`config.mk`:
```
export PLATFORM = ihp-sg13g2
export DESIGN_NAME = lia_sweep_controller
export DESIGN_NICKNAME = d
export VERILOG_FILES = /design/src/rtl/lia_pkg.sv /design/src/rtl/lia_iq_accumulator.sv /design/src/rtl/lia_sweep_controller.sv
export SDC_FILE = /design/constraint.sdc
export NUM_CORES = 1
export LEC_CHECK = 0
export BUFFER_PORTS_ARGS = -buffer_cell sg13g2_buf_1
export CAP_MARGIN = 10
export CORE_ASPECT_RATIO = 0.6
export CORE_MARGIN = 35
export CORE_UTILIZATION = 60
export DETAILED_ROUTE_END_ITERATION = 8
export PLACE_DENSITY = 0.83
export RECOVER_POWER = 100
export SLEW_MARGIN = 20
export SYNTH_ARGS = -nofsm -noshare
export SYNTH_HDL_FRONTEND = slang
export SYNTH_SLANG_ARGS = --single-unit
```
`constraint.sdc`:
```
create_clock -name clk -period 11.6 [get_ports clk]
set_clock_uncertainty 0.1 [all_clocks]
set_input_delay 2.32 -clock clk [delete_from_list [all_inputs] [get_ports clk]]
set_output_delay 2.32 -clock clk [all_outputs]
set_load 0.02 [all_outputs]
```
`src/rtl/lia_pkg.sv`:
```
// rtl/lia_pkg.sv - shared state encoding and default widths for the lock-in sweep controller
package lia_pkg;

    localparam int DEF_PHASE_WIDTH = 32;
    localparam int DEF_MIXER_WIDTH = 24;
    localparam int DEF_CNT_WIDTH   = 16;
    localparam int DEF_ACC_WIDTH   = DEF_MIXER_WIDTH + DEF_CNT_WIDTH;

    typedef enum logic [1:0] {
        ST_IDLE      = 2'd0,
        ST_SETTLE    = 2'd1,
        ST_INTEGRATE = 2'd2,
        ST_RESULT    = 2'd3
    } lia_state_e;

endpackage

```
`src/rtl/lia_iq_accumulator.sv`:
```
// rtl/lia_iq_accumulator.sv - dual-channel I/Q integrate-and-dump with clear, enable and sample count
module lia_iq_accumulator
    import lia_pkg::*;
#(
    parameter int MIXER_WIDTH = DEF_MIXER_WIDTH,
    parameter int CNT_WIDTH   = DEF_CNT_WIDTH,
    parameter int ACC_WIDTH   = DEF_ACC_WIDTH
) (
    input  logic                        clk,
    input  logic                        rst,
    input  logic                        clr_i,
    input  logic                        en_i,
    input  logic signed [MIXER_WIDTH-1:0] i_i,
    input  logic signed [MIXER_WIDTH-1:0] q_i,
    output logic signed [ACC_WIDTH-1:0] sum_i_o,
    output logic signed [ACC_WIDTH-1:0] sum_q_o,
    output logic        [CNT_WIDTH-1:0] count_o
);

    logic signed [ACC_WIDTH-1:0] acc_i_q;
    logic signed [ACC_WIDTH-1:0] acc_q_q;
    logic        [CNT_WIDTH-1:0] count_q;
    logic signed [ACC_WIDTH-1:0] ext_i;
    logic signed [ACC_WIDTH-1:0] ext_q;

    assign ext_i = {{(ACC_WIDTH-MIXER_WIDTH){i_i[MIXER_WIDTH-1]}}, i_i};
    assign ext_q = {{(ACC_WIDTH-MIXER_WIDTH){q_i[MIXER_WIDTH-1]}}, q_i};

    // Sums include the presented sample so the caller can capture the final total in the same cycle.
    assign sum_i_o = acc_i_q + ext_i;
    assign sum_q_o = acc_q_q + ext_q;
    assign count_o = count_q;

    always_ff @(posedge clk or posedge rst) begin
        if (rst) begin
            acc_i_q <= '0;
            acc_q_q <= '0;
            count_q <= '0;
        end else if (clr_i) begin
            acc_i_q <= '0;
            acc_q_q <= '0;
            count_q <= '0;
        end else if (en_i) begin
            acc_i_q <= sum_i_o;
            acc_q_q <= sum_q_o;
            count_q <= count_q + CNT_WIDTH'(1);
        end
    end

endmodule

```
`src/rtl/lia_sweep_controller.sv`:
```
// rtl/lia_sweep_controller.sv - frequency-sweep sequencer: step NCO, settle, integrate I/Q, hand off result
module lia_sweep_controller
    import lia_pkg::*;
#(
    parameter int PHASE_WIDTH = DEF_PHASE_WIDTH,
    parameter int MIXER_WIDTH = DEF_MIXER_WIDTH,
    parameter int CNT_WIDTH   = DEF_CNT_WIDTH,
    parameter int ACC_WIDTH   = DEF_ACC_WIDTH
) (
    input  logic                          clk,
    input  logic                          rst,
    input  logic                          start,
    input  logic                          abort,
    input  logic        [PHASE_WIDTH-1:0] f_start,
    input  logic        [PHASE_WIDTH-1:0] f_step,
    input  logic        [CNT_WIDTH-1:0]   n_points,
    input  logic        [CNT_WIDTH-1:0]   settle_cycles,
    input  logic        [CNT_WIDTH-1:0]   integ_samples,
    output logic        [PHASE_WIDTH-1:0] phase_increment,
    input  logic signed [MIXER_WIDTH-1:0] mixer_i_in,
    input  logic signed [MIXER_WIDTH-1:0] mixer_q_in,
    input  logic                          mixer_valid,
    output logic signed [ACC_WIDTH-1:0]   result_i,
    output logic signed [ACC_WIDTH-1:0]   result_q,
    output logic        [CNT_WIDTH-1:0]   result_idx,
    output logic                          result_valid,
    input  logic                          result_ready,
    output logic                          busy,
    output logic                          done
);

    lia_state_e state_q, state_d;

    logic [PHASE_WIDTH-1:0] phase_q, phase_d;
    logic [PHASE_WIDTH-1:0] step_q, step_d;
    logic [CNT_WIDTH-1:0]   npts_q, npts_d;
    logic [CNT_WIDTH-1:0]   settle_q, settle_d;
    logic [CNT_WIDTH-1:0]   integ_q, integ_d;
    logic [CNT_WIDTH-1:0]   idx_q, idx_d;
    logic [CNT_WIDTH-1:0]   settle_cnt_q, settle_cnt_d;

    logic signed [ACC_WIDTH-1:0] res_i_q, res_i_d;
    logic signed [ACC_WIDTH-1:0] res_q_q, res_q_d;
    logic        [CNT_WIDTH-1:0] res_idx_q, res_idx_d;
    logic                        res_valid_q, res_valid_d;
    logic                        done_q, done_d;

    logic                        acc_clr;
    logic                        acc_en;
    logic signed [ACC_WIDTH-1:0] sum_i;
    logic signed [ACC_WIDTH-1:0] sum_q;
    logic        [CNT_WIDTH-1:0] acc_count;

    lia_iq_accumulator #(
        .MIXER_WIDTH (MIXER_WIDTH),
        .CNT_WIDTH   (CNT_WIDTH),
        .ACC_WIDTH   (ACC_WIDTH)
    ) u_acc (
        .clk     (clk),
        .rst     (rst),
        .clr_i   (acc_clr),
        .en_i    (acc_en),
        .i_i     (mixer_i_in),
        .q_i     (mixer_q_in),
        .sum_i_o (sum_i),
        .sum_q_o (sum_q),
        .count_o (acc_count)
    );

    always_comb begin
        state_d      = state_q;
        phase_d      = phase_q;
        step_d       = step_q;
        npts_d       = npts_q;
        settle_d     = settle_q;
        integ_d      = integ_q;
        idx_d        = idx_q;
        settle_cnt_d = settle_cnt_q;
        res_i_d      = res_i_q;
        res_q_d      = res_q_q;
        res_idx_d    = res_idx_q;
        res_valid_d  = res_valid_q;
        done_d       = 1'b0;
        acc_clr      = 1'b0;
        acc_en       = 1'b0;

        unique case (state_q)
            ST_IDLE: begin
                if (start && (n_points != '0) && (integ_samples != '0)) begin
                    phase_d      = f_start;
                    step_d       = f_step;
                    npts_d       = n_points;
                    settle_d     = settle_cycles;
                    integ_d      = integ_samples;
                    idx_d        = '0;
                    settle_cnt_d = settle_cycles;
                    state_d      = ST_SETTLE;
                end
            end
            ST_SETTLE: begin
                if (settle_cnt_q == '0) begin
                    acc_clr = 1'b1;
                    state_d = ST_INTEGRATE;
                end else begin
                    settle_cnt_d = settle_cnt_q - CNT_WIDTH'(1);
                end
            end
            ST_INTEGRATE: begin
                if (mixer_valid) begin
                    acc_en = 1'b1;
                    // integ_q is nonzero here, so integ_q-1 never underflows.
                    if (acc_count == integ_q - CNT_WIDTH'(1)) begin
                        res_i_d     = sum_i;
                        res_q_d     = sum_q;
                        res_idx_d   = idx_q;
                        res_valid_d = 1'b1;
                        state_d     = ST_RESULT;
                    end
                end
            end
            ST_RESULT: begin
                if (result_ready) begin
                    res_valid_d = 1'b0;
                    if (idx_q == npts_q - CNT_WIDTH'(1)) begin
                        done_d  = 1'b1;
                        state_d = ST_IDLE;
                    end else begin
                        idx_d        = idx_q + CNT_WIDTH'(1);
                        phase_d      = phase_q + step_q;
                        settle_cnt_d = settle_q;
                        state_d      = ST_SETTLE;
                    end
                end
            end
            default: state_d = ST_IDLE;
        endcase

        // Abort overrides everything above, including a same-cycle start or final handshake.
        if (abort) begin
            state_d     = ST_IDLE;
            phase_d     = phase_q;
            res_valid_d = 1'b0;
            done_d      = 1'b0;
            acc_en      = 1'b0;
        end
    end

    always_ff @(posedge clk or posedge rst) begin
        if (rst) begin
            state_q      <= ST_IDLE;
            phase_q      <= '0;
            step_q       <= '0;
            npts_q       <= '0;
            settle_q     <= '0;
            integ_q      <= '0;
            idx_q        <= '0;
            settle_cnt_q <= '0;
            res_i_q      <= '0;
            res_q_q      <= '0;
            res_idx_q    <= '0;
            res_valid_q  <= 1'b0;
            done_q       <= 1'b0;
        end else begin
            state_q      <= state_d;
            phase_q      <= phase_d;
            step_q       <= step_d;
            npts_q       <= npts_d;
            settle_q     <= settle_d;
            integ_q      <= integ_d;
            idx_q        <= idx_d;
            settle_cnt_q <= settle_cnt_d;
            res_i_q      <= res_i_d;
            res_q_q      <= res_q_d;
            res_idx_q    <= res_idx_d;
            res_valid_q  <= res_valid_d;
            done_q       <= done_d;
        end
    end

    assign phase_increment = phase_q;
    assign result_i        = res_i_q;
    assign result_q        = res_q_q;
    assign result_idx      = res_idx_q;
    assign result_valid    = res_valid_q;
    assign busy            = (state_q != ST_IDLE);
    assign done            = done_q;

endmodule

```
==> results.md, run 1 <==
- Global-route wire length before repair: 138000 um
- Number of buffers added on ports: 296
- Clock slew at reported path FFs: 30 ps
- Height of the die: 270.6 um
- Via count: 19610
- Leakage: 1659 nW
- PwrDens: 76.75 nW/um^2
- Minimum clock period: 5096 ps
- RSZ-0062 raised after global routing: no
- Top layer in use: Metal5
- Setup ws final: 6504 ps
- Core area: 65670 um^2
- DR WL/cell: 32.11 um
- CP Class: input pin to flip-flop
- Vias in the first global route: 19090
- Yosys reg bits: 340
- Final setup violation count: 0
- GRT Residual Overflow: 0
- Synthesized Nets: 2808
- YS warnings: 1
- Min Hold Slack: 181.6 ps
- # fillers: 3122
- Vias per cell: 6.878
- Status: finished clean
- Gr usage total: 10.42%
- Final Hold Fails: 0
- H-tree depth: 3
- CP most frequent cell: a221oi_1
- Num CTS Buffers: 52
- HP Class: flip-flop to flip-flop
- # hold bufs at CTS: 0
- Total negative setup slack: 0 ps
- Crit path required time: 11660 ps
- Worst-path maximum fanout: 8
- Critical Path Max Stage Delay: 460 ps
- Register area share after synthesis: 41.40%
- Slew HR: 76.13%
- WL Metal2: 49770 um
- CTS tree: done
- Number of DRC markers in iteration 0: 1671
- Synth Cell Area: 40240 um^2
- Reg-to-reg startpoint: integ_q[0]
- Tap cell count: 0
- CP Capture Type: flip-flop
- Critical path launch point: mixer_i_in[0]
- Initial Util: 61.28%
- Die Wd: 404.3 um
- Area of the multi-input gates: 20130 um^2
- Post CTS Setup Buffer Count: 0
- Fmax: 0.1962 GHz
- Period Utilization, post-route: 43.93%
- Resized Gates After CTS: 0
- Synth Flop Type: dfrbpq_1
- CP Cell Sequence: buf_1 > a22oi_1 > o21ai_1 > o21ai_1 > a221oi_1 > a221oi_1 > nor3_1 > a221oi_1 > a221oi_1 > nor3_1 > o21ai_1 > mux2_1 > xnor2_1 > mux2_1
- Netlist cell types: 36
- Slew Limit Fails: 0
- VDD IR max: 0.002360 V
- Nets: 3013
- Die area: 109400 um^2
- Register area: 16660 um^2
- DP Worst Slack: 6373 ps
- R2R Setup Slk: 7750 ps
- Antenna cell count: 0
- Cell row count: 52
- Max clock buf depth: 3
- I/O Pins: 297
- Max-fanout violation count: 0
- Maximum number of pins on one net before global-route repair: 9
- Clk Latency, worst-skew pair: 280 ps
- Worst Setup Start Kind: input pin
- DP HPWL: 73190 um
- DRC viols: 0
- Worst-Margin Slew: 598.6 ps
- GPL Wtd Cong: 0.5189
- Hold path startpoint: result_i[21]
- Root Buffer: buf_16
- Mean post-synth cell area: 15.23 um^2
- Final wirelength: 91550 um
- Metal4 routed WL: 4298 um
- Critical Path AT: 5160 ps
- 1st-pass router iterations: 5
- Routed Antenna Nets: 0
- Gate Count Post-Synth: 2642
- Initial antenna violation count: 0
- Metal3 WL: 37360 um
- Share of layout cells above drive strength 1: 2.210%
- CP max stage cell: o21ai_1
- CTS sink count: 340
- Max Cap Violations: 0
- Layout Area Growth over Synthesis: 8.121%
-- metrics by stage --
step | total power, mW | util, % | instances | area [um^2]
floorplan | 2.170 | - | 2642 | 40240
global placement | 2.221 | 62.35 | 2793 | 40940
detailed placement | 2.251 | 62.35 | 2793 | 40940
CTS | 3.331 | 66.30 | 2851 | 43540
global route | 3.433 | 66.26 | 2851 | 43510
finish | 3.339 | 66.26 | 2851 | 43510
-- cell usage after synthesis, types with 15 or more instances --
library cell	instances	share of area, %
a22oi_1	78	2.1
buf_1	287	5.2
and2_1	66	1.5
o21ai_1	277	6.2
mux2_1	191	8.6
a221oi_1	21	0.76
a21o_1	99	3.1
dfrbpq_1	340	41
xor2_1	54	1.9
and3_1	26	0.82
or2_1	26	0.59
a21oi_1	123	2.8
nor3_1	78	1.8
xnor2_1	158	5.7
nand2_1	191	3.4
nor2_1	207	3.7
buf_2	24	0.54
nand2b_1	33	0.74
buf_4	16	0.58
nand3_1	67	1.5
nand4_1	24	0.65
nor2b_1	35	0.79
inv_1	102	1.4
or3_1	27	0.85
nand3b_1	15	0.47
nor4_1	37	1.0
-- cell type report --
type / count / area share (%)
clock buffers: 57 / 5.943
clock inverters: 1 / 0.02502
inverters: 103 / 1.293
multi-input cells: 1859 / 46.27
flip-flops and latches: 340 / 38.28
repair buffers: 491 / 8.190
-- logic make-up (layout without fill, tap and decap cells) --
family / count (synthesis) / count (layout) / share of synthesized area (%)
simple gates: 857 / 857 / 18.79
compound gates: 599 / 599 / 15.04
buf+inv: 443 / 652 / 8.509
flops: 340 / 340 / 41.40
xor+xnor: 212 / 212 / 7.648
mux: 191 / 191 / 8.613
-- registers in the layout, summed over array words and instances, names as in the netlist, 32 cells and up --
register	count
phase_increment	32
result_i	40
u_acc.acc_i_q	40
step_q	32
u_acc.acc_q_q	40
result_q	40
-- metal layers --
metal | GRT usage (%) | vias up
Metal3 | 15.26 | 762
Metal1 | - | 9620
Metal4 | 0.2636 | 20
Metal2 | 27.49 | 9206
Metal5 | 0 | -
-- worst max-delay path, delay by kind of cell --
kind	cells	cell delay, ps
AO/OA/AOI/OAI	8	1790
AND/OR/NAND/NOR	2	380
XOR/XNOR	1	130
buffers and inverters	1	100
multiplexers	2	430
-- worst paths after layout --
check / end / depth (start not counted)
min: result_i[21] / 2
min in group asynchronous: result_i[11] / 3
max: result_i[26] / 14
max in group asynchronous: result_q[3] / 12
min reg2reg: result_i[21] / 2
max reg2reg: result_i[10] / 17
-- power breakdown --
part           switching (mW)  total (mW)  internal, mW
clock                   0.371        1.09         0.715
combinational           0.276       0.472         0.195
sequential             0.0789        1.78          1.70
total                   0.726        3.34          2.61
-- placed cells by master, fill, tap and decap left out, types with 99 or more instances in the layout --
cell      count
buf_1       491
dfrbpq_1    340
o21ai_1     277
a21oi_1     124
nor2_1      209
a21o_1       99
mux2_1      191
inv_1       102
xnor2_1     158
nand2_1     192
No activity file was read; power rests on OpenSTA's default activity.
==> run 2, diff against run 1 <==
--- a/config.mk
+++ b/config.mk
@@ -9,9 +9,9 @@
 export CAP_MARGIN = 10
 export CORE_ASPECT_RATIO = 0.6
 export CORE_MARGIN = 35
-export CORE_UTILIZATION = 60
+export CORE_UTILIZATION = 54
 export DETAILED_ROUTE_END_ITERATION = 8
-export PLACE_DENSITY = 0.83
+export PLACE_DENSITY = 0.79
 export RECOVER_POWER = 100
 export SLEW_MARGIN = 20
 export SYNTH_ARGS = -nofsm -noshare
==> constraint.sdc (replaced) <==
create_clock -name clk -period 4.55 [get_ports clk]
set_clock_uncertainty 0.1 [all_clocks]
set_input_delay 0.91 -clock clk [delete_from_list [all_inputs] [get_ports clk]]
set_output_delay 0.91 -clock clk [all_outputs]
set_load 0.02 [all_outputs]
==> results.md, run 2 (same netlist as run 1, synthesis figures left out) <==
- Die area: 118900 um^2
- DRC viols: 0
- Maximum number of pins on one net before global-route repair: 9
- WL Metal2: 49060 um
- Max Cap Violations: 0
- Slew Limit Fails: 0
- CTS sink count: 340
- I/O Pins: 297
- CP Class: flip-flop to flip-flop
- DP Cell Count: 2791
- Commonest non-fill, non-tap cell in the layout: buf_1
- Register-to-Register Path Depth: 14
- Minimum clock period: 3575 ps
- Worst Setup Start Kind: flip-flop
- DR WL/cell: 33.10 um
- CP max stage cell: buf_1
- HP Class: flip-flop to flip-flop
- Die Wd: 422.4 um
- Critical Path AT: 3630 ps
- 1st-pass router iterations: 5
- Post CTS Setup Buffer Count: 0
- Vias per cell: 6.880
- Clock slew at reported path FFs: 30 ps
- Levels on crit path: 14
- Layout Area Growth over Synthesis: 8.035%
- Fmax: 0.2797 GHz
- Num CTS Buffers: 52
- Post-Layout Cell Count: 2849
- Worst-path maximum fanout: 8
- Metal4 routed WL: 4852 um
- Final Hold Fails: 0
- GPL Wtd Cong: 0.5309
- Total negative setup slack: 0 ps
- Global-route wire length before repair: 140600 um
- VDD IR max: 0.003362 V
- Post-route cell area: 43470 um^2
- Vias in the first global route: 19290
- Initial antenna violation count: 0
- CP Cell Sequence: or4_1 > nor4_1 > nand3b_1 > nor4_1 > nand2b_1 > nor2_1 > mux2_1 > a22oi_1 > nor4_1 > and3_1 > buf_1 > buf_1 > buf_1 > mux2_1
- Final wirelength: 94300 um
- Commonest non-fill, non-tap cells in the layout: buf_1, dfrbpq_1, o21ai_1, nor2_1, nand2_1
- Share of layout cells above drive strength 1: 2.141%
- Status: finished clean
- Core area: 73250 um^2
- GRT Residual Overflow: 0
- Root Buffer: buf_16
- RSZ-0062 raised after global routing: no
- Crit path required time: 4610 ps
- CP bufs+invs: 3
- Hold path startpoint: result_i[24]
- DP HPWL: 76190 um
- Worst-Margin Slew: 590.5 ps
- Routed Antenna Nets: 0
- Delay-heaviest family, CP: simple AND/OR/NAND/NOR gates
- Max-fanout violation count: 0
- Leakage: 2120 nW
- Antenna cell count: 0
- Height of the die: 281.5 um
- Nets: 3011
- CTS tree: done
- Gr usage total: 9.872%
- Number of DRC markers in iteration 0: 1437
- Final setup violation count: 0
- Initial Util: 54.94%
- Clk Latency, worst-skew pair: 280 ps
- Critical Path Max Stage Delay: 300 ps
- Reg-to-reg startpoint: integ_q[1]
- PwrDens: 195.4 nW/um^2
- Resized Gates After CTS: 0
- Cell Area, Placed: 40930 um^2
- Slew HR: 76.45%
- Via count: 19600
- Cell row count: 55
- Worst hold stages: 2
- Period Utilization, post-route: 78.58%
- CP Capture Type: flip-flop
- Tap cell count: 0
- Number of buffers added on ports: 296
- Critical path launch point: integ_q[1]
- DP Worst Slack: 693.3 ps
- # hold bufs at CTS: 0
- Setup ws final: 974.6 ps
- H-tree depth: 3
- Metal3 WL: 40310 um
- Max clock buf depth: 3
## run 2: cell count changes in the layout (fill, tap and decap cells not counted), sizes merged
cell,delta
buf,-2
## run 2: worst min-delay path: cells and delay by family, from the launching register on
kind | cells | cell delay (ps)
AO/OA/AOI/OAI | 1 | 40
AND/OR/NAND/NOR | 1 | 40
flip-flops | 1 | 180
## run 2: worst paths after layout
path / to / slack, ps
setup / recovery: result_idx[6] / 970
hold / removal: result_i[24] / 190
setup reg to reg: result_idx[6] / 970
hold reg to reg: result_i[24] / 190
max in group asynchronous: result_q[18] / 2350
min in group asynchronous: step_q[22] / 1120
## run 2: final cells by class
type / instances / area, um^2
Fill cell: 3802 / 29770
Multi-Input combinational cell: 1859 / 20110
Sequential cell: 340 / 16660
Timing Repair Buffer: 489 / 3549
Clock buffer: 57 / 2586
Inverter: 103 / 560.7
Clock inverter: 1 / 10.89
## run 2: layer usage
layer / vias up / track usage, % / part of all wire [%]
Metal5: - / 0 / 0.087
Metal4: 14 / 0.4184 / 5.1
Metal3: 765 / 15.42 / 43
Metal2: 9213 / 24.51 / 52
Metal1: 9608 / - / -
## run 2: where the power goes
group | internal, mW | switching [mW]
combinational | 0.496 | 0.702
sequential | 4.34 | 0.202
clock | 1.82 | 0.933
## run 2: stage by stage
stage               util (%)  power, mW  hold WS (ps)
floorplan                  -      5.488         166.4
global placement       55.88      5.669         172.7
detailed placement     55.88      5.742         184.7
CTS                    59.43      8.492         191.4
global route           59.35      8.741         204.1
finish                 59.35      8.496         190.3
==> run 3, diff against run 2 <==
--- a/config.mk
+++ b/config.mk
@@ -9,9 +9,9 @@
 export CAP_MARGIN = 10
 export CORE_ASPECT_RATIO = 0.6
 export CORE_MARGIN = 35
-export CORE_UTILIZATION = 54
+export CORE_UTILIZATION = 60
 export DETAILED_ROUTE_END_ITERATION = 8
-export PLACE_DENSITY = 0.79
+export PLACE_DENSITY = 0.83
 export RECOVER_POWER = 100
 export SLEW_MARGIN = 20
 export SYNTH_ARGS = -nofsm -noshare
==> constraint.sdc (replaced) <==
create_clock -name clk -period 3.4 [get_ports clk]
set_clock_uncertainty 0.1 [all_clocks]
set_input_delay 0.68 -clock clk [delete_from_list [all_inputs] [get_ports clk]]
set_output_delay 0.68 -clock clk [all_outputs]
set_load 0.02 [all_outputs]
==> results.md, run 3 (same netlist as run 1, synthesis figures left out) <==
- Fmax: 0.3159 GHz
- RSZ-0062 raised after global routing: no
- Initial antenna violation count: 0
- Total negative setup slack: 0 ps
- Max-fanout violation count: 0
- Worst Setup Start Kind: input pin
- Number of DRC markers in iteration 0: 1765
- Post CTS Setup Buffer Count: 0
- Routed Antenna Nets: 0
- Cell Area, Placed: 41250 um^2
- CTS sink count: 340
- Hold path startpoint: result_q[24]
- Final wirelength: 91510 um
- CTS tree: done
- Final Core Density: 66.56%
- I/O Pins: 297
- Leakage: 1648 nW
- CP Class: input pin to flip-flop
- Maximum number of pins on one net before global-route repair: 9
- Nets: 3029
- Final Power: 11.36 mW
- Layout Area Growth over Synthesis: 8.612%
- Commonest non-fill, non-tap cells in the layout: buf_1, dfrbpq_1, o21ai_1, nor2_1
- Resized Gates After CTS: 0
- Die Wd: 404.3 um
- Global-route wire length before repair: 138900 um
- Post-route cell area: 43710 um^2
- Via count: 19870
- Slew HR: 81.46%
- Clk Latency, worst-skew pair: 280 ps
- Num CTS Buffers: 52
- Final setup violation count: 0
- Final Hold Fails: 0
- Status: finished clean
- DRC viols: 0
- Critical Path AT: 3220 ps
- DP HPWL: 73650 um
- Worst-Margin Slew: 465.0 ps
- 1st-pass router iterations: 5
- Share of layout cells above drive strength 1: 2.581%
- Reg-to-reg startpoint: npts_q[1]
- VDD IR max: 0.004752 V
- Minimum clock period: 3166 ps
- Max clock buf depth: 3
- Vias in the first global route: 19280
- Vias per cell: 6.929
- Crit path required time: 3460 ps
- Cell row count: 52
- # hold bufs at CTS: 0
- H-tree depth: 3
- CP Capture Type: flip-flop
- Max Cap Violations: 0
- Critical path launch point: mixer_i_in[0]
- Initial Util: 61.28%
- Gr usage total: 10.45%
- Root Buffer: buf_16
- Height of the die: 270.6 um
- Period Utilization, post-route: 93.11%
- Worst-path maximum fanout: 5
- GPL Wtd Cong: 0.5162
- DR WL/cell: 31.92 um
- GRT Residual Overflow: 0
- Tap cell count: 0
- Clock slew at reported path FFs: 20 ps
- PwrDens: 259.9 nW/um^2
- Slew Limit Fails: 0
- Antenna cell count: 0
- Number of buffers added on ports: 296
- # fillers: 3126
- HP Class: flip-flop to flip-flop
- Commonest non-fill, non-tap cell in the layout: buf_1
- Die area: 109400 um^2
- Core area: 65670 um^2
## run 3: layout make-up
class	count	area, um^2	share of cell area [%]
Timing Repair Buffer	507	3745	8.569
Clock buffer	57	2586	5.916
Sequential cell	340	16660	38.11
Clock inverter	1	10.89	0.02491
Inverter	103	560.7	1.283
Multi-Input combinational cell	1859	20150	46.10
## run 3: critical path, cell delays in order
cell and delay (ps):
buf_1 100, a22oi_1 100, o21ai_1 110, o21ai_1 200, a221oi_1 280, a221oi_1 210
nor3_1 200, nor3_1 110, a221oi_1 290, nor2_1 160, o21ai_1 120, buf_1 170
mux2_1 230, a21o_1 130, a21o_1 120
## run 3: power by group
part | internal, mW | switching [mW]
combinational | 0.668 | 0.943
sequential | 5.81 | 0.268
clock | 2.44 | 1.23
total | 8.91 | 2.45
## run 3: routing by layer
metal | GRT usage [%] | part of all wire [%] | vias up | routed length [um]
Metal5 | 0.02452 | 0.13 | - | 117
Metal4 | 0.3553 | 5.4 | 14 | 4987
Metal3 | 15.56 | 42 | 848 | 38000
Metal2 | 27.10 | 53 | 9365 | 48400
Metal1 | - | - | 9639 | -
## run 3: final timing paths
kind                                        to  cells past startpoint  slack (ps)
max in group asynchronous           npts_q[14]                      6        1570
setup reg to reg           phase_increment[17]                     14         280
hold / removal                    result_q[24]                      2         190
hold reg to reg                   result_q[24]                      2         190
setup / recovery             u_acc.acc_i_q[34]                     15         230
min in group asynchronous          integ_q[10]                      3         820
## run 3: per-stage QoR
step,worst slack [ps],hold slack [ps],std cells
3_3_place_gp,192.0,172.7,2809
5_1_grt,44.24,203.7,2867
4_1_cts,335.0,188.8,2867
2_1_floorplan,601.1,166.4,2642
3_5_place_dp,40.23,182.7,2809
6_report,234.2,190.9,2867
